`config.mk`:
```
export PLATFORM = asap7
export DESIGN_NAME = nos_multi_serializer_flat
export DESIGN_NICKNAME = d
export VERILOG_FILES = /design/src/rtl/nos_frame_if.sv /design/src/rtl/nos_multi_serializer.sv /design/src/flat_wrapper.sv
export SDC_FILE = /design/constraint.sdc
export NUM_CORES = 1
export LEC_CHECK = 0
export ABC_AREA = 1
export BUFFER_PORTS_ARGS = -buffer_cell BUFx3_ASAP7_75t_R
export CAP_MARGIN = 20
export CELL_PAD_IN_SITES_DETAIL_PLACEMENT = 1
export CELL_PAD_IN_SITES_GLOBAL_PLACEMENT = 2
export CORE_UTILIZATION = 40
export CORNER = TC
export CTS_CLUSTER_SIZE = 12
export DETAILED_ROUTE_END_ITERATION = 6
export MAX_ROUTING_LAYER = M5
export PLACE_DENSITY = 0.87
export SYNTH_ARGS = -nofsm -noshare
export SYNTH_HDL_FRONTEND = slang
export SYNTH_SLANG_ARGS = --single-unit
```
`constraint.sdc`:
```
# times in ps, capacitances in fF
create_clock -name clk -period 500 [get_ports clk]
set_clock_uncertainty 5 [all_clocks]
set_input_delay 25 -clock clk [delete_from_list [all_inputs] [get_ports clk]]
set_output_delay 25 -clock clk [all_outputs]
set_load 5 [all_outputs]
```
`src/rtl/nos_frame_if.sv`:
```
// Parallel PCM frame handshake between the I2S deserializer and the NOS serializer.
// The producer holds in_data/in_valid; a frame transfers on a clk edge with in_valid && in_ready.
interface nos_frame_if #(
  parameter int unsigned CHANNELS = 2,
  parameter int unsigned IN_WIDTH = 32
);
  logic [CHANNELS*IN_WIDTH-1:0] in_data;
  logic                         in_valid;
  logic                         in_ready;

  modport master (
    output in_data,
    output in_valid,
    input  in_ready
  );

  modport slave (
    input  in_data,
    input  in_valid,
    output in_ready
  );
endinterface

```
`src/rtl/nos_multi_serializer.sv`:
```
// NOS DAC output serializer: frame FIFO feeding CHANNELS MSB-first data lines
// with a shared bit clock and a latch-enable strobe after each frame.
module nos_multi_serializer #(
  parameter int unsigned CHANNELS     = 2,
  parameter int unsigned IN_WIDTH     = 32,
  parameter int unsigned MAX_OUT_BITS = 24,
  parameter int unsigned FIFO_DEPTH   = 4,
  parameter int unsigned BCK_DIV      = 2,
  localparam int unsigned LenW        = $clog2(MAX_OUT_BITS + 1),
  localparam int unsigned LvlW        = $clog2(FIFO_DEPTH + 1)
) (
  input  logic                clk,
  input  logic                resetn,
  nos_frame_if.slave          frame,
  input  logic [LenW-1:0]     out_bits,
  input  logic                bck_cont,
  input  logic                enable,
  output logic                bck,
  output logic [CHANNELS-1:0] data,
  output logic                le,
  output logic                underrun,
  output logic [LvlW-1:0]     fifo_level
);

  localparam int unsigned FrameW = CHANNELS * IN_WIDTH;
  localparam int unsigned PtrW   = $clog2(FIFO_DEPTH);
  localparam int unsigned CntW   = (BCK_DIV > 1) ? $clog2(BCK_DIV) : 1;
  localparam int unsigned LatW   = $clog2(2 * BCK_DIV);

  typedef enum logic [1:0] {StIdle, StLoad, StShift, StLatch} state_e;

  state_e                state_q, state_d;
  logic [CntW-1:0]       cnt_q, cnt_d;
  logic                  bck_q, bck_d;
  logic [LenW-1:0]       len_q, len_d;
  logic [LenW-1:0]       bit_q, bit_d;
  logic [LatW-1:0]       lat_q, lat_d;
  logic                  le_q, le_d;
  logic                  und_q, und_d;
  logic [CHANNELS-1:0]   data_q, data_d;
  logic [IN_WIDTH-1:0]   sreg_q [CHANNELS];
  logic [IN_WIDTH-1:0]   sreg_d [CHANNELS];

  logic [FrameW-1:0]     mem_q [FIFO_DEPTH];
  logic [PtrW-1:0]       wr_q, wr_d, rd_q, rd_d;
  logic [LvlW-1:0]       lvl_q, lvl_d;
  logic                  rdy_q, rdy_d;

  logic                  push, pop, empty, run, wrap, fall;
  logic [FrameW-1:0]     head;
  logic [IN_WIDTH-1:0]   word;

  assign push  = frame.in_valid & rdy_q;
  assign empty = (lvl_q == '0);
  assign head  = mem_q[rd_q];

  // Phase counter runs in SHIFT always; in IDLE/LATCH only in continuous mode.
  // LOAD keeps running while bck is high so a pending fall is never cut short.
  always_comb begin
    unique case (state_q)
      StShift: run = 1'b1;
      StLoad:  run = bck_cont | bck_q;
      default: run = bck_cont;
    endcase
    wrap = (cnt_q == CntW'(BCK_DIV - 1));
    fall = run & wrap & bck_q;
  end

  always_comb begin
    state_d = state_q;
    cnt_d   = cnt_q;
    bck_d   = bck_q;
    len_d   = len_q;
    bit_d   = bit_q;
    lat_d   = lat_q;
    le_d    = le_q;
    und_d   = 1'b0;
    data_d  = data_q;
    sreg_d  = sreg_q;
    pop     = 1'b0;
    word    = '0;

    if (run) begin
      cnt_d = wrap ? '0 : cnt_q + CntW'(1);
      bck_d = wrap ? ~bck_q : bck_q;
    end else begin
      cnt_d = '0;
      bck_d = 1'b0;
    end

    unique case (state_q)
      StIdle: begin
        data_d = '0;
        le_d   = 1'b0;
        if (!empty && enable) state_d = StLoad;
      end
      // The pop always lands on a bck fall (cont) or with bck parked low (stop),
      // so the phase counter restarts from zero either way.
      StLoad: begin
        if (fall || (!bck_q && !bck_cont)) begin
          pop   = 1'b1;
          bit_d = '0;
          if (out_bits == '0 || out_bits > LenW'(MAX_OUT_BITS)) len_d = LenW'(MAX_OUT_BITS);
          else                                                  len_d = out_bits;
          for (int unsigned k = 0; k < CHANNELS; k++) begin
            word      = head[k*IN_WIDTH +: IN_WIDTH];
            data_d[k] = word[IN_WIDTH-1];
            sreg_d[k] = {word[IN_WIDTH-2:0], 1'b0};
          end
          state_d = StShift;
        end
      end
      StShift: begin
        if (fall) begin
          if (bit_q == len_q - LenW'(1)) begin
            data_d  = '0;
            le_d    = 1'b1;
            lat_d   = '0;
            state_d = StLatch;
          end else begin
            bit_d = bit_q + LenW'(1);
            for (int unsigned k = 0; k < CHANNELS; k++) begin
              data_d[k] = sreg_q[k][IN_WIDTH-1];
              sreg_d[k] = {sreg_q[k][IN_WIDTH-2:0], 1'b0};
            end
          end
        end
      end
      StLatch: begin
        if (lat_q == LatW'(2 * BCK_DIV - 1)) begin
          le_d = 1'b0;
          if (!empty && enable) begin
            state_d = StLoad;
          end else begin
            state_d = StIdle;
            und_d   = enable & empty;
          end
        end else begin
          lat_d = lat_q + LatW'(1);
        end
      end
      default: state_d = StIdle;
    endcase
  end

  always_comb begin
    wr_d = push ? wr_q + PtrW'(1) : wr_q;
    rd_d = pop  ? rd_q + PtrW'(1) : rd_q;
    unique case ({push, pop})
      2'b10:   lvl_d = lvl_q + LvlW'(1);
      2'b01:   lvl_d = lvl_q - LvlW'(1);
      default: lvl_d = lvl_q;
    endcase
    rdy_d = (lvl_d != LvlW'(FIFO_DEPTH));
  end

  always_ff @(posedge clk or negedge resetn) begin
    if (!resetn) begin
      state_q <= StIdle;
      cnt_q   <= '0;
      bck_q   <= 1'b0;
      len_q   <= '0;
      bit_q   <= '0;
      lat_q   <= '0;
      le_q    <= 1'b0;
      und_q   <= 1'b0;
      data_q  <= '0;
      for (int unsigned k = 0; k < CHANNELS; k++) sreg_q[k] <= '0;
      wr_q    <= '0;
      rd_q    <= '0;
      lvl_q   <= '0;
      rdy_q   <= 1'b0;
    end else begin
      state_q <= state_d;
      cnt_q   <= cnt_d;
      bck_q   <= bck_d;
      len_q   <= len_d;
      bit_q   <= bit_d;
      lat_q   <= lat_d;
      le_q    <= le_d;
      und_q   <= und_d;
      data_q  <= data_d;
      sreg_q  <= sreg_d;
      wr_q    <= wr_d;
      rd_q    <= rd_d;
      lvl_q   <= lvl_d;
      rdy_q   <= rdy_d;
    end
  end

  // Storage needs no reset: the pointers define which entries are valid.
  always_ff @(posedge clk) begin
    if (push) mem_q[wr_q] <= frame.in_data;
  end

  assign frame.in_ready = rdy_q;
  assign bck            = bck_q;
  assign data           = data_q;
  assign le             = le_q;
  assign underrun       = und_q;
  assign fifo_level     = lvl_q;

endmodule

```
`src/flat_wrapper.sv`:
```
// flat-port wrapper written by rule: the top's interface ports become plain ports
module nos_multi_serializer_flat 
#(
  parameter int unsigned CHANNELS     = 2,
  parameter int unsigned IN_WIDTH     = 32,
  parameter int unsigned MAX_OUT_BITS = 24,
  parameter int unsigned FIFO_DEPTH   = 4,
  parameter int unsigned BCK_DIV      = 2,
  localparam int unsigned LenW        = $clog2(MAX_OUT_BITS + 1),
  localparam int unsigned LvlW        = $clog2(FIFO_DEPTH + 1)
)
  (clk, resetn, out_bits, bck_cont, enable, bck, data, le, underrun, fifo_level, frame_in_data, frame_in_valid, frame_in_ready);
  nos_frame_if #(.CHANNELS(CHANNELS), .IN_WIDTH(IN_WIDTH)) frame_i ();
  input  logic clk;
  input  logic resetn;
  input  logic [LenW-1:0] out_bits;
  input  logic bck_cont;
  input  logic enable;
  output logic bck;
  output logic [CHANNELS-1:0] data;
  output logic le;
  output logic underrun;
  output logic [LvlW-1:0] fifo_level;
  input wire logic [$bits(frame_i.in_data)-1:0] frame_in_data;
  input wire logic [$bits(frame_i.in_valid)-1:0] frame_in_valid;
  output wire logic [$bits(frame_i.in_ready)-1:0] frame_in_ready;
  assign frame_i.in_data = frame_in_data;
  assign frame_i.in_valid = frame_in_valid;
  assign frame_in_ready = frame_i.in_ready;
  nos_multi_serializer #(.CHANNELS(CHANNELS), .IN_WIDTH(IN_WIDTH), .MAX_OUT_BITS(MAX_OUT_BITS), .FIFO_DEPTH(FIFO_DEPTH), .BCK_DIV(BCK_DIV)) u_core (.clk(clk), .resetn(resetn), .frame(frame_i), .out_bits(out_bits), .bck_cont(bck_cont), .enable(enable), .bck(bck), .data(data), .le(le), .underrun(underrun), .fifo_level(fifo_level));
endmodule
```
`asap7_excerpts/config.mk`:
```
# Excerpt of asap7/config.mk
# The design's config.mk overrides what is set with ?=.
export DONT_USE_CELLS          = *x1p*_ASAP7* *xp*_ASAP7*
export DONT_USE_CELLS          += SDF* ICG*
export IO_PLACER_H             ?= M4
export IO_PLACER_V             ?= M5
export PLACE_DENSITY ?= 0.60
export MIN_ROUTING_LAYER       ?= M2
export MIN_CLK_ROUTING_LAYER   ?= M4
export MAX_ROUTING_LAYER       ?= M7
```
`asap7_excerpts/tech.lef`:
```
# Excerpt of asap7/lef/asap7_tech_1x_201209.lef
LAYER M2
  TYPE ROUTING ;
  DIRECTION HORIZONTAL ;
  WIDTH 0.018 ;
  PITCH 0.045 0.036 ;
END M2
LAYER M3
  TYPE ROUTING ;
  DIRECTION VERTICAL ;
  PITCH 0.036 ;
  WIDTH 0.018 ;
END M3
LAYER M4
  TYPE ROUTING ;
  DIRECTION HORIZONTAL ;
  PITCH 0.048 ;
  WIDTH 0.024 ;
END M4
LAYER M5
  TYPE ROUTING ;
  DIRECTION VERTICAL ;
  PITCH 0.048 ;
  WIDTH 0.024 ;
END M5
LAYER M6
  TYPE ROUTING ;
  DIRECTION HORIZONTAL ;
  PITCH 0.064 ;
  WIDTH 0.032 ;
END M6
LAYER M7
  TYPE ROUTING ;
  DIRECTION VERTICAL ;
  PITCH 0.064 ;
  WIDTH 0.032 ;
  TYPE ROUTING ;
  DIRECTION VERTICAL ;
END M7
# Excerpt of asap7/lef/asap7sc7p5t_28_R_1x_220121a.lef
SITE asap7sc7p5t
  CLASS CORE ;
  SIZE 0.054 BY 0.270 ;
END asap7sc7p5t
```
`asap7_excerpts/setRC.tcl`:
```
# Excerpt of asap7/setRC.tcl
# Resistance in kohm and capacitance in fF, per um of wire. Final timing uses extracted values instead.
set_layer_rc -layer M2 -resistance 4.62311E-02 -capacitance 1.84542E-01
set_layer_rc -layer M3 -resistance 3.63251E-02 -capacitance 1.53955E-01
set_layer_rc -layer M4 -resistance 2.03083E-02 -capacitance 1.89434E-01
set_layer_rc -layer M5 -resistance 1.93005E-02 -capacitance 1.71593E-01
set_layer_rc -layer M6 -resistance 1.18619E-02 -capacitance 1.76146E-01
set_layer_rc -layer M7 -resistance 1.25311E-02 -capacitance 1.47030E-01
set_wire_rc -signal -resistance 3.23151E-02 -capacitance 1.73323E-01
set_wire_rc -clock -resistance 5.13971E-02 -capacitance 1.44549E-01
```
`asap7_excerpts/cells.lib`:
```
/* Parts of the Liberty data used for synthesis and timing (excerpt, values as in the source).
   Cells: for some kinds of gate, the type with the most total area after synthesis. It also covers
   part of the worst setup path after synthesis. Delay tables are given for some arcs of that path,
   cut to the rows and columns near its slews and loads. Of an arc's conditions, only those that set
   its delay on the path are kept. The other tables are samples, cut to their first index points.
   Units and nominal conditions, the same in each file, are given once. Other cells, attributes and
   tables are omitted. */
/* asap7/lib/NLDM/asap7sc7p5t_AO_RVT_TT_nldm_211120.lib.gz */
library (asap7sc7p5t_AO_RVT_TT_nldm_211120) {
  delay_model : table_lookup;
  capacitive_load_unit (1,ff);
  leakage_power_unit : "1pW";
  time_unit : "1ps";
  voltage_unit : "1V";
  input_threshold_pct_fall : 50;
  input_threshold_pct_rise : 50;
  nom_temperature : 25;
  nom_voltage : 0.7;
  output_threshold_pct_fall : 50;
  output_threshold_pct_rise : 50;
  slew_lower_threshold_pct_fall : 10;
  slew_lower_threshold_pct_rise : 10;
  slew_upper_threshold_pct_fall : 90;
  slew_upper_threshold_pct_rise : 90;
  operating_conditions (PVT_0P7V_25C) {
    process : 1;
    temperature : 25;
    voltage : 0.7;
  }
  lu_table_template (delay_template_7x7_x1) {
    variable_1 : input_net_transition;
    variable_2 : total_output_net_capacitance;
  }
  power_lut_template (power_template_7x7_x1) {
    variable_1 : input_transition_time;
    variable_2 : total_output_net_capacitance;
  }
  cell (AO21x1_ASAP7_75t_R) {
    area : 0.08748;
    leakage_power () {
      value : 121.333;
    }
    pin (Y) {
      direction : output;
      function : "(A1 * A2) + (B)";
      max_capacitance : 46.08;
      internal_power () {
        related_pin : "B";
        when : "(!A1 * !A2)";
        rise_power (power_template_7x7_x1) {
          index_1 ("5, 10");
          index_2 ("0.72, 1.44");
          values ( \
            "0.101072, 0.105126", \
            "0.096912, 0.100737" \
          );
        }
      }
    }
    pin (A1) {
      direction : input;
      capacitance : 0.556025;
    }
    pin (A2) {
      direction : input;
      capacitance : 0.57002;
    }
    pin (B) {
      direction : input;
      capacitance : 0.570737;
    }
  }
  cell (AOI21x1_ASAP7_75t_R) {
    area : 0.11664;
    pin (Y) {
      direction : output;
      function : "(!A1 * !B) + (!A2 * !B)";
      max_capacitance : 23.04;
      timing () {
        related_pin : "B";
        timing_sense : negative_unate;
        timing_type : combinational;
        when : "(A1 * !A2)";
        cell_fall (delay_template_7x7_x1) {
          index_1 ("10, 20, 40");
          index_2 ("1.44, 2.88, 5.76");
          values ( \
            "10.2108, 13.9394, 21.1245", \
            "13.32, 17.3159, 24.5138", \
            "17.6991, 23.159, 31.7754" \
          );
        }
      }
    }
    pin (A1) {
      direction : input;
      capacitance : 1.11252;
    }
    pin (A2) {
      direction : input;
      capacitance : 0.963289;
    }
    pin (B) {
      direction : input;
      capacitance : 1.13437;
    }
  }
}
/* asap7/lib/NLDM/asap7sc7p5t_INVBUF_RVT_TT_nldm_220122.lib.gz */
library (asap7sc7p5t_INVBUF_RVT_TT_nldm_211120) {
  lu_table_template (delay_template_7x7_x1) {
    variable_1 : input_net_transition;
    variable_2 : total_output_net_capacitance;
  }
  cell (BUFx2_ASAP7_75t_R) {
    area : 0.0729;
    leakage_power () {
      value : 136.426;
    }
    pin (Y) {
      direction : output;
      function : "A";
      max_capacitance : 92.16;
    }
    pin (A) {
      direction : input;
      capacitance : 0.534279;
    }
  }
  cell (BUFx3_ASAP7_75t_R) {
    area : 0.08748;
    pin (Y) {
      direction : output;
      function : "A";
      max_capacitance : 92.16;
      timing () {
        related_pin : "A";
        timing_sense : positive_unate;
        timing_type : combinational;
        cell_fall (delay_template_7x7_x1) {
          index_1 ("5, 10, 20");
          index_2 ("5.76, 11.52, 23.04");
          values ( \
            "22.6254, 29.2754, 41.9648", \
            "24.3236, 30.9962, 43.6936", \
            "27.9728, 34.4761, 47.1618" \
          );
        }
      }
    }
    pin (A) {
      direction : input;
      capacitance : 0.62959;
    }
  }
  cell (INVx1_ASAP7_75t_R) {
    area : 0.04374;
    pin (Y) {
      direction : output;
      function : "!A";
      max_capacitance : 46.08;
      timing () {
        related_pin : "A";
        timing_sense : negative_unate;
        timing_type : combinational;
        cell_fall (delay_template_7x7_x1) {
          index_1 ("10, 20, 40, 80");
          index_2 ("0.72, 1.44, 2.88");
          values ( \
            "7.71302, 10.1596, 14.8368", \
            "10.1061, 13.3743, 18.4017", \
            "13.269, 17.8226, 24.5832", \
            "17.3575, 23.7179, 33.1966" \
          );
        }
      }
    }
    pin (A) {
      direction : input;
      capacitance : 0.619928;
    }
  }
}
/* asap7/lib/NLDM/asap7sc7p5t_OA_RVT_TT_nldm_211120.lib.gz */
library (asap7sc7p5t_OA_RVT_TT_nldm_211120) {
  cell (OAI21x1_ASAP7_75t_R) {
    area : 0.11664;
    leakage_power () {
      value : 140.085;
    }
    pin (Y) {
      direction : output;
      function : "(!A1 * !A2) + (!B)";
      max_capacitance : 46.08;
    }
    pin (A1) {
      direction : input;
      capacitance : 1.1124;
    }
    pin (A2) {
      direction : input;
      capacitance : 0.952497;
    }
    pin (B) {
      direction : input;
      capacitance : 1.25069;
    }
  }
}
/* asap7/lib/NLDM/asap7sc7p5t_SEQ_RVT_TT_nldm_220123.lib */
library (asap7sc7p5t_SEQ_RVT_TT_nldm_220123) {
  lu_table_template (delay_template_7x7) {
    variable_1 : input_net_transition;
    variable_2 : total_output_net_capacitance;
  }
  power_lut_template (passive_power_template_7x1) {
    variable_1 : input_transition_time;
  }
  cell (DFFASRHQNx1_ASAP7_75t_R) {
    area : 0.37908;
    pin (QN) {
      direction : output;
      function : "IQN";
      max_capacitance : 46.08;
      timing () {
        related_pin : "CLK";
        timing_sense : non_unate;
        timing_type : rising_edge;
        cell_fall (delay_template_7x7) {
          index_1 ("5, 10");
          index_2 ("2.88, 5.76");
          values ( \
            "67.2161, 80.6453", \
            "68.9454, 82.3745" \
          );
        }
      }
    }
    pin (CLK) {
      direction : input;
      capacitance : 0.462899;
    }
    pin (D) {
      direction : input;
      capacitance : 0.561679;
    }
    pin (RESETN) {
      direction : input;
      capacitance : 0.73979;
    }
    pin (SETN) {
      direction : input;
      capacitance : 1.07945;
    }
    ff (IQN,IQNN) {
      clear : "!SETN";
      clocked_on : "CLK";
      next_state : "!D";
      preset : "!RESETN";
    }
  }
  cell (DFFHQNx1_ASAP7_75t_R) {
    area : 0.2916;
    leakage_power () {
      value : 229.737;
    }
    pin (QN) {
      direction : output;
      function : "IQN";
      max_capacitance : 46.08;
    }
    pin (CLK) {
      direction : input;
      capacitance : 0.474736;
      internal_power () {
        when : "(!D * !QN)";
        fall_power (passive_power_template_7x1) {
          index_1 ("5, 10");
          values ( \
            "0.573837, 0.570405" \
          );
        }
      }
    }
    pin (D) {
      direction : input;
      capacitance : 0.558822;
    }
    ff (IQN,IQNN) {
      clocked_on : "CLK";
      next_state : "!D";
    }
  }
}
/* asap7/lib/NLDM/asap7sc7p5t_SIMPLE_RVT_TT_nldm_211120.lib.gz */
library (asap7sc7p5t_SIMPLE_RVT_TT_nldm_211120) {
  lu_table_template (delay_template_7x7_x1) {
    variable_1 : input_net_transition;
    variable_2 : total_output_net_capacitance;
  }
  cell (NAND2x1_ASAP7_75t_R) {
    area : 0.08748;
    pin (Y) {
      direction : output;
      function : "(!A) + (!B)";
      max_capacitance : 46.08;
      timing () {
        related_pin : "B";
        timing_sense : negative_unate;
        timing_type : combinational;
        cell_rise (delay_template_7x7_x1) {
          index_1 ("10, 20, 40");
          index_2 ("1.44, 2.88, 5.76");
          values ( \
            "13.1686, 19.0423, 30.5922", \
            "16.7799, 22.6515, 34.1504", \
            "22.5123, 29.8862, 41.8162" \
          );
        }
      }
    }
    pin (A) {
      direction : input;
      capacitance : 0.990183;
    }
    pin (B) {
      direction : input;
      capacitance : 0.990331;
    }
  }
  cell (NOR2x1_ASAP7_75t_R) {
    area : 0.08748;
    leakage_power () {
      value : 82.0628;
    }
    pin (Y) {
      direction : output;
      function : "(!A * !B)";
      max_capacitance : 46.08;
    }
    pin (A) {
      direction : input;
      capacitance : 1.00136;
    }
    pin (B) {
      direction : input;
      capacitance : 1.01718;
    }
  }
}
```
**Word-level counts from Yosys, hierarchy flattened**

Memories as Yosys holds them, arrays and structs flattened.
Index checks and enable logic that the tools add are counted.

- Register bits after elaboration: 92
- RAM bits: 256
- Input port bits: 74
- Output and inout port bits: 9
- Memories: 1

Memories:

| memory | depth | width | read ports | clocked after Yosys merged registers in | wr ports | line | RTL |
|---|---|---|---|---|---|---|---|
| u_core.mem_q | 4 | 64 | 1 | 0 | 1 | nos_multi_serializer.sv:44 | `logic [FrameW-1:0] mem_q [FIFO_DEPTH];` |

- Add/subtract/negate cells: 8
- $lt $le $gt $ge: 1
- Equal/unequal tests: 16
- Multiplexer cells: 41
- Bitwise operators: 6
- Reduce and logical (&&, ||, !) cells: 20

Operators by type and width:

| cell | number |
|---|---|
| $mux 64 | 3 |
| $pmux 64 s2 | 1 |
| $mux 2 | 11 |
| $mux 5 | 4 |
| $mux 1 | 15 |
| $ne 2x1->1 const B | 6 |
| $reduce_and 4->1 | 3 |
| $pmux 5 s2 | 1 |
| $eq 2x2->1 const B | 4 |
| $pmux 2 s4 | 1 |
| $add 2x1->2 const B | 3 |
| $pmux 2 s3 | 1 |
| $pmux 3 s2 | 1 |
| $reduce_bool 3->1 | 2 |
| $add 5x1->5 const B | 1 |
| $eq 5x5->1 | 1 |
| $gt 5x5->1 const B | 1 |
| $logic_not 5->1 | 1 |
| $reduce_and 5->1 | 1 |
| $sub 5x1->5 const B | 1 |
| $and 1x1->1 | 4 |
| $eq 2x1->1 const B | 2 |
| $ne 2x2->1 const B | 2 |
| $pmux 2 s2 | 1 |
| other kinds (16) | 21 |

**Logic depth before layout (Yosys ltp)**

- Depth after elaboration: 10
- Depth in mapped cells: 12

**Worst setup path before layout**

Ideal clock, no wire load.

- Kind: reg2reg
- Start point: register u_core.bck_q, in the netlist u_core.bck
- End point: register u_core.bit_q[3]
- Setup time: 28.6 ps
- Arrival time: 294.9 ps
- Setup slack: 171.5 ps
- Cell stages (with the launch flop): 11
- Buffers on the path: 2
- Path through: DFFASRHQNx1 INVx3 NOR2x1 INVx1 AND3x1 INVx1 NAND2x1 AOI21x1 BUFx6f BUFx3 OAI21x1

- Word-level cells in the longest chain between the ends: 7
- Elaborated cells between the ends (all ways): 10
- Classes of those cells: eq/ne (2); mux (1); bitwise (3); reduce/logical (4)

RTL lines:

| what | line | RTL |
|---|---|---|
| start, declared | nos_multi_serializer.sv:34 | `logic bck_q, bck_d;` |
| start signal, assigned | nos_multi_serializer.sv:176 | `bck_q <= bck_d;` |
| $or 1x1->1 | nos_multi_serializer.sv:62 | `StLoad: run = bck_cont \| bck_q;` |
| $pmux 1 s2 | nos_multi_serializer.sv:60 | `unique case (state_q)` |
| $and 1x1->1 (2 in a row) | nos_multi_serializer.sv:66 | `fall = run & wrap & bck_q;` |
| $logic_or 1x1->1 | nos_multi_serializer.sv:100 | `if (fall \|\| (!bck_q && !bck_cont)) begin` |
| $ne 2x1->1 (no source line) | -- |  |
| $reduce_and 4->1 (no source line) (*) | -- |  |
| end signal, assigned | nos_multi_serializer.sv:178 | `bit_q <= bit_d;` |
| end, declared | nos_multi_serializer.sv:36 | `logic [LenW-1:0] bit_q, bit_d;` |

Every way passes the cells marked *; elsewhere a longest branch is shown, timed or not.
A chain may end at the register's enable or synchronous reset.

**Final worst setup path**

- Start point: register u_core.state_q[0]
- End point: register u_core.sreg_q[62] (netlist bit)

- Word-level cells in the longest chain between the ends: 7
- Elaborated cells between the ends (all ways): 12
- Classes of those cells: eq/ne (5); mux (2); bitwise (2); reduce/logical (3)

RTL lines:

| what | line | RTL |
|---|---|---|
| start, declared | nos_multi_serializer.sv:32 | `state_e state_q, state_d;` |
| start signal, assigned | nos_multi_serializer.sv:159 | `state_q <= StIdle;` |
| start signal, assigned | nos_multi_serializer.sv:174 | `state_q <= state_d;` |
| $eq 2x1->1 or $eq 2x2->1 (tied branches) | nos_multi_serializer.sv:60, nos_multi_serializer.sv:91 |  |
| $pmux 1 s2 | nos_multi_serializer.sv:60 |  |
| $and 1x1->1 (2 in a row) | nos_multi_serializer.sv:66 |  |
| $logic_or 1x1->1 | nos_multi_serializer.sv:100 |  |
| $ne 2x1->1 (no source line) | -- |  |
| $reduce_and 4->1 (no source line) | -- |  |
| end signal, assigned | nos_multi_serializer.sv:183 | `sreg_q <= sreg_d;` |
| end, declared | nos_multi_serializer.sv:41 | `logic [IN_WIDTH-1:0] sreg_q [CHANNELS];` |

Several ways; a longest one is shown, not always the timed one.

**Use of the excerpt's cells after synthesis**

Instances and area:

| cell type | number | total area (µm²) |
|---|---|---|
| DFFHQNx1 | 256 | 74.650 |
| AO21x1 | 574 | 50.214 |
| DFFASRHQNx1 | 90 | 34.117 |
| NOR2x1 | 273 | 23.882 |
| OAI21x1 | 138 | 16.096 |
| BUFx2 | 117 | 8.529 |
| NAND2x1 | 76 | 6.648 |
| AOI21x1 | 15 | 1.750 |
| INVx1 | 36 | 1.575 |
| BUFx3 | 7 | 0.612 |
| other types (19) | 76 | 8.486 |
| all cells | 1658 | 226.559 |

**Slew, load and delay along the worst setup path after synthesis**

Ideal clock, no wire load.

- Kind: reg2reg
- Launch clock arrival: 0.0 ps

Arcs:

| cell type | timing arc | edge in and out | slew at the input (ps) | fanout | load capacitance (fF) | arc delay (ps) | output arrival (ps) |
|---|---|---|---|---|---|---|---|
| DFFASRHQNx1 | CLK to QN | rise to fall | 0.0 | 4 | 5.00 | 75.4 | 75.4 |
| INVx3 | A to Y | fall to rise | 51.6 | 3 | 7.31 | 28.3 | 103.7 |
| NOR2x1 | B to Y | rise to fall | 33.5 | 2 | 1.72 | 19.2 | 122.9 |
| INVx1 | A to Y | fall to rise | 20.1 | 2 | 1.65 | 16.2 | 139.1 |
| AND3x1 | C to Y | rise to rise | 19.5 | 2 | 1.75 | 31.1 | 170.2 |
| INVx1 | A to Y | rise to fall | 21.7 | 2 | 1.52 | 14.0 | 184.2 |
| NAND2x1 | B to Y | fall to rise | 15.3 | 2 | 1.70 | 16.2 | 200.4 |
| AOI21x1 | B to Y | rise to fall | 23.0 | 6 | 3.87 | 20.8 | 221.1 |
| BUFx6f | A to Y | fall to fall | 32.5 | 10 | 8.21 | 29.0 | 250.1 |
| BUFx3 | A to Y | fall to fall | 14.7 | 10 | 9.52 | 30.3 | 280.4 |
| OAI21x1 | A2 to Y | fall to rise | 25.7 | 1 | 0.56 | 14.5 | 294.9 |

- Arrival time: 294.9 ps
- Required time: 466.4 ps
- Setup slack: 171.5 ps

==> results.yml <==
worst_setup_path:
  cpPeakStageDelay_ps: 96
  cp-end-kind: "register"
  crit_arrival_ps: 498
  reg2reg_from: "u_core.state_q[0]"
  path_class: "reg2reg"
  crit_cells: 10
  path_cells: "INVx3, OAI21x1, OAI21x1, AND3x1, INVx1, NAND2x1, AOI21x1, BUFx6f, NOR2x1, AOI21x1"
  crit_start: "u_core.state_q[0]"
  cp_top_family: "compound AO/OA/AOI/OAI gates"
  crit_path_start_kind: "register"
  critical_path_buf_inv_count: 3
  cp_slowest_cell: "DFFASRHQNx1"
  critPathCapture: "u_core.sreg_q[62]"
  crit_required_ps: 559
  worstReg2RegEnd: "u_core.sreg_q[62]"
  reg2reg_slack_ps: 61
  crit_fanout: 58
  reg2regPathDepth: 10
routing:
  post_drt_wl_per_cell_um: 2.20
  drtIter0Drc: 338
  dr.pass1.iters: 4
  wirelength_um: 4920
  vias: 15900
  detail-route-antenna-nets: 0
  vias_per_cell: 7.09
  drc: 0
floorplanning:
  die_area_sq_um: 666
  start_util_pct: 40.6
  fp-row-count: 87
  die_w_um: 25.8
  die_h_um: 25.8
  coreArea_sq_um: 558
  io-pin-count: 83
clock_tree:
  h-tree-depth: 2
  insertion_delay_ps: 91
  clk_path_buf_depth: 3
  tritoncts: "done"
  cts_root_buf: "BUFx8"
  cts-buffers-inserted: 34
  clk_pin_slew_ps: 12
  clkSinkCount: 346
global_routing:
  grt.total_usage_pct: 11.6
  gr-total-overflow: 0
  grt_max_degree: 129
  grt_pass1_wl_um: 7860
  grt_pass1_vias: 15900
timing:
  tns_ps: 0
  setup_viol: 0
  hold_slack_ps: 4.56
  fmax_mhz: 2280
  period_minus_slack_ps: 439
  post-route-period-util_pct: 87.8
  finalHoldViolations: 0
  slew_headroom_pct: 35.2
  rsz0062_at_grt: "no"
  worstMarginPinSlew_ps: 207
  drv_slew: 0
finish:
  syn_to_final_growth_pct: 18.9
  multi_input_area_sq_um: 106
  antenna_cells: 0
  final_layout_size_suffix_gt1_share_pct: 23.8
  nets: 2122
  fin_util_pct: 48.3
  layoutNonFillerInstCount: 2240
  nFillCells: 3583
  layout.area.seq_sq_um: 109
pwr:
  p_leak_nw: 211
  cellPowerDensity_nw_per_um2: 17800
  power_w: 0.00479
  ir_drop_mv: 7.74
hold_path:
  min_path_type: "in2reg"
placed_design:
  placed_cells: 1896
  hpwl_um: 2740
  gp_congestion: 0.564
  io_buffers: 82
run_status:
  status: "completed"
synthesis:
  synthesis.instances: 1658
  synth_cell_types: 29
  ys_ff_latch: 346
  avgSynthCellArea_sq_um: 0.137
  ys_seq_area_share_pct: 48.0
  yosysWarningCount: 1
  netlist_area_sq_um: 227
run:
  maxCapViolations: 0
==> flip-flops by register name, indices dropped and copies added, names as in the netlist <==
name	count
u_core.mem_q	256
u_core.bck	1
u_core.underrun	1
u_core.cnt_q	1
u_core.data	2
u_core.bit_q	5
u_core.sreg_q	62
u_core.frame.in_ready	1
u_core.state_q	2
u_core.rd_q	2
u_core.wr_q	2
u_core.lat_q	2
u_core.le	1
u_core.len_q	5
u_core.fifo_level	3
==> logic make-up after synthesis <==
family,count (synthesis),synth area share [%]
AND/OR/NAND/NOR,389,15.2
flip-flops,346,48.0
AO/OA/AOI/OAI,743,30.9
buffers and inverters,169,5.18
XOR/XNOR,10,0.708
other,1,0.0193
==> stage by stage <==
| step | worst slack (ps) | area, sq um |
|---|---|---|
| floorplan | 171 | 230 |
| global placement | 84.9 | 236 |
| detailed placement | 81.3 | 236 |
| CTS | 76.6 | 269 |
| global route | 61.5 | 269 |
| finish | 60.8 | 269 |
==> routing by layer <==
metal | track usage, % | up-vias | routed length [um]
M4 | 1.36 | 99 | 292
M1 | - | 6286 | -
M5 | 1.80 | 0 | 115
M7 | - | - | 0
M3 | 19.4 | 578 | 2520
M2 | 20.3 | 8908 | 2000
M6 | - | 0 | 0
==> cells in the final DEF (no fill, tap or decap), types with 3 or more instances in the layout <==
cell type    Yosys  final
AO21x1         574    574
BUFx2          117    306
NOR2x1         273    273
DFFHQNx1       256    256
OAI21x1        138    138
BUFx3            7     92
DFFASRHQNx1     90     90
TIEHIx1          1     90
NAND2x1         76     76
INVx1           36     33
BUFx16f          0     30
AOI21x1         15     15
AND3x1          14     14
OA21x2          11     11
BUFx6f           5     10
AND2x2           9      9
XOR2x2           8      8
OR2x2            5      5
BUFx8            0      5
OR3x1            4      4
INVx3            2      3
NAND3x1          3      3
AOI22x1          3      3
==> cell usage after synthesis <==
cell / instances / area, sq um
AO21x1: 574 / 50.2
NOR2x1: 273 / 23.9
DFFHQNx1: 256 / 74.6
OAI21x1: 138 / 16.1
BUFx2: 117 / 8.53
DFFASRHQNx1: 90 / 34.1
NAND2x1: 76 / 6.65
INVx1: 36 / 1.57
AOI21x1: 15 / 1.75
AND3x1: 14 / 1.22
OA21x2: 11 / 1.12
AND2x2: 9 / 0.787
XOR2x2: 8 / 1.28
BUFx3: 7 / 0.612
BUFx6f: 5 / 0.729
OR2x2: 5 / 0.437
OR3x1: 4 / 0.350
AOI22x1: 3 / 0.437
NAND3x1: 3 / 0.481
INVx3: 2 / 0.146
NOR3x1: 2 / 0.321
OAI22x1: 2 / 0.292
XNOR2x2: 2 / 0.321
AND4x1: 1 / 0.102
AND5x1: 1 / 0.117
INVx2: 1 / 0.0583
INVx4: 1 / 0.0875
NOR2x2: 1 / 0.146
TIEHIx1: 1 / 0.0437
==> power by group <==
part           switching, W  internal [W]  leakage (nW)
combinational       0.00112       0.00104           119
sequential         0.000298       0.00152          73.6
clock              0.000328      0.000482          18.3
total               0.00175       0.00304           211
==> final cells by class <==
class	instances	share of cell area, %
flip-flops and latches	346	40.4
multi-input cells	1142	39.4
repair buffers	394	11.5
clock buffers	52	4.37
well taps	174	1.88
tie cells	90	1.46
inverters	40	0.725
clock inverters	2	0.282
==> tightest hold or removal path: cells and delay by family <==
kind | cells | cell delay (ps)
buffers and inverters | 4 | 67
AO/OA/AOI/OAI | 1 | 21
==> worst min path at each step <==
stage | from | cells after the start | end
floorplan | resetn | 0 | u_core.bck
global placement | resetn | 1 | u_core.sreg_q[50]
detailed placement | resetn | 1 | u_core.sreg_q[50]
CTS | frame_in_data[25] | 5 | u_core.mem_q[3][25]
global route | frame_in_data[54] | 5 | u_core.mem_q[3][54]
finish | frame_in_data[56] | 5 | u_core.mem_q[2][56]
==> repair_timing <==
| action | CTS | global route |
|---|---|---|
| hold buffers | 288 | 2 |
| hold endpoints to repair | 307 | 4 |
| setup buffers | 0 | 0 |
| gates resized for setup | 0 | 0 |
| setup endpoints to repair | 0 | 0 |
Note: power is estimated with default switching activity, not from simulation.
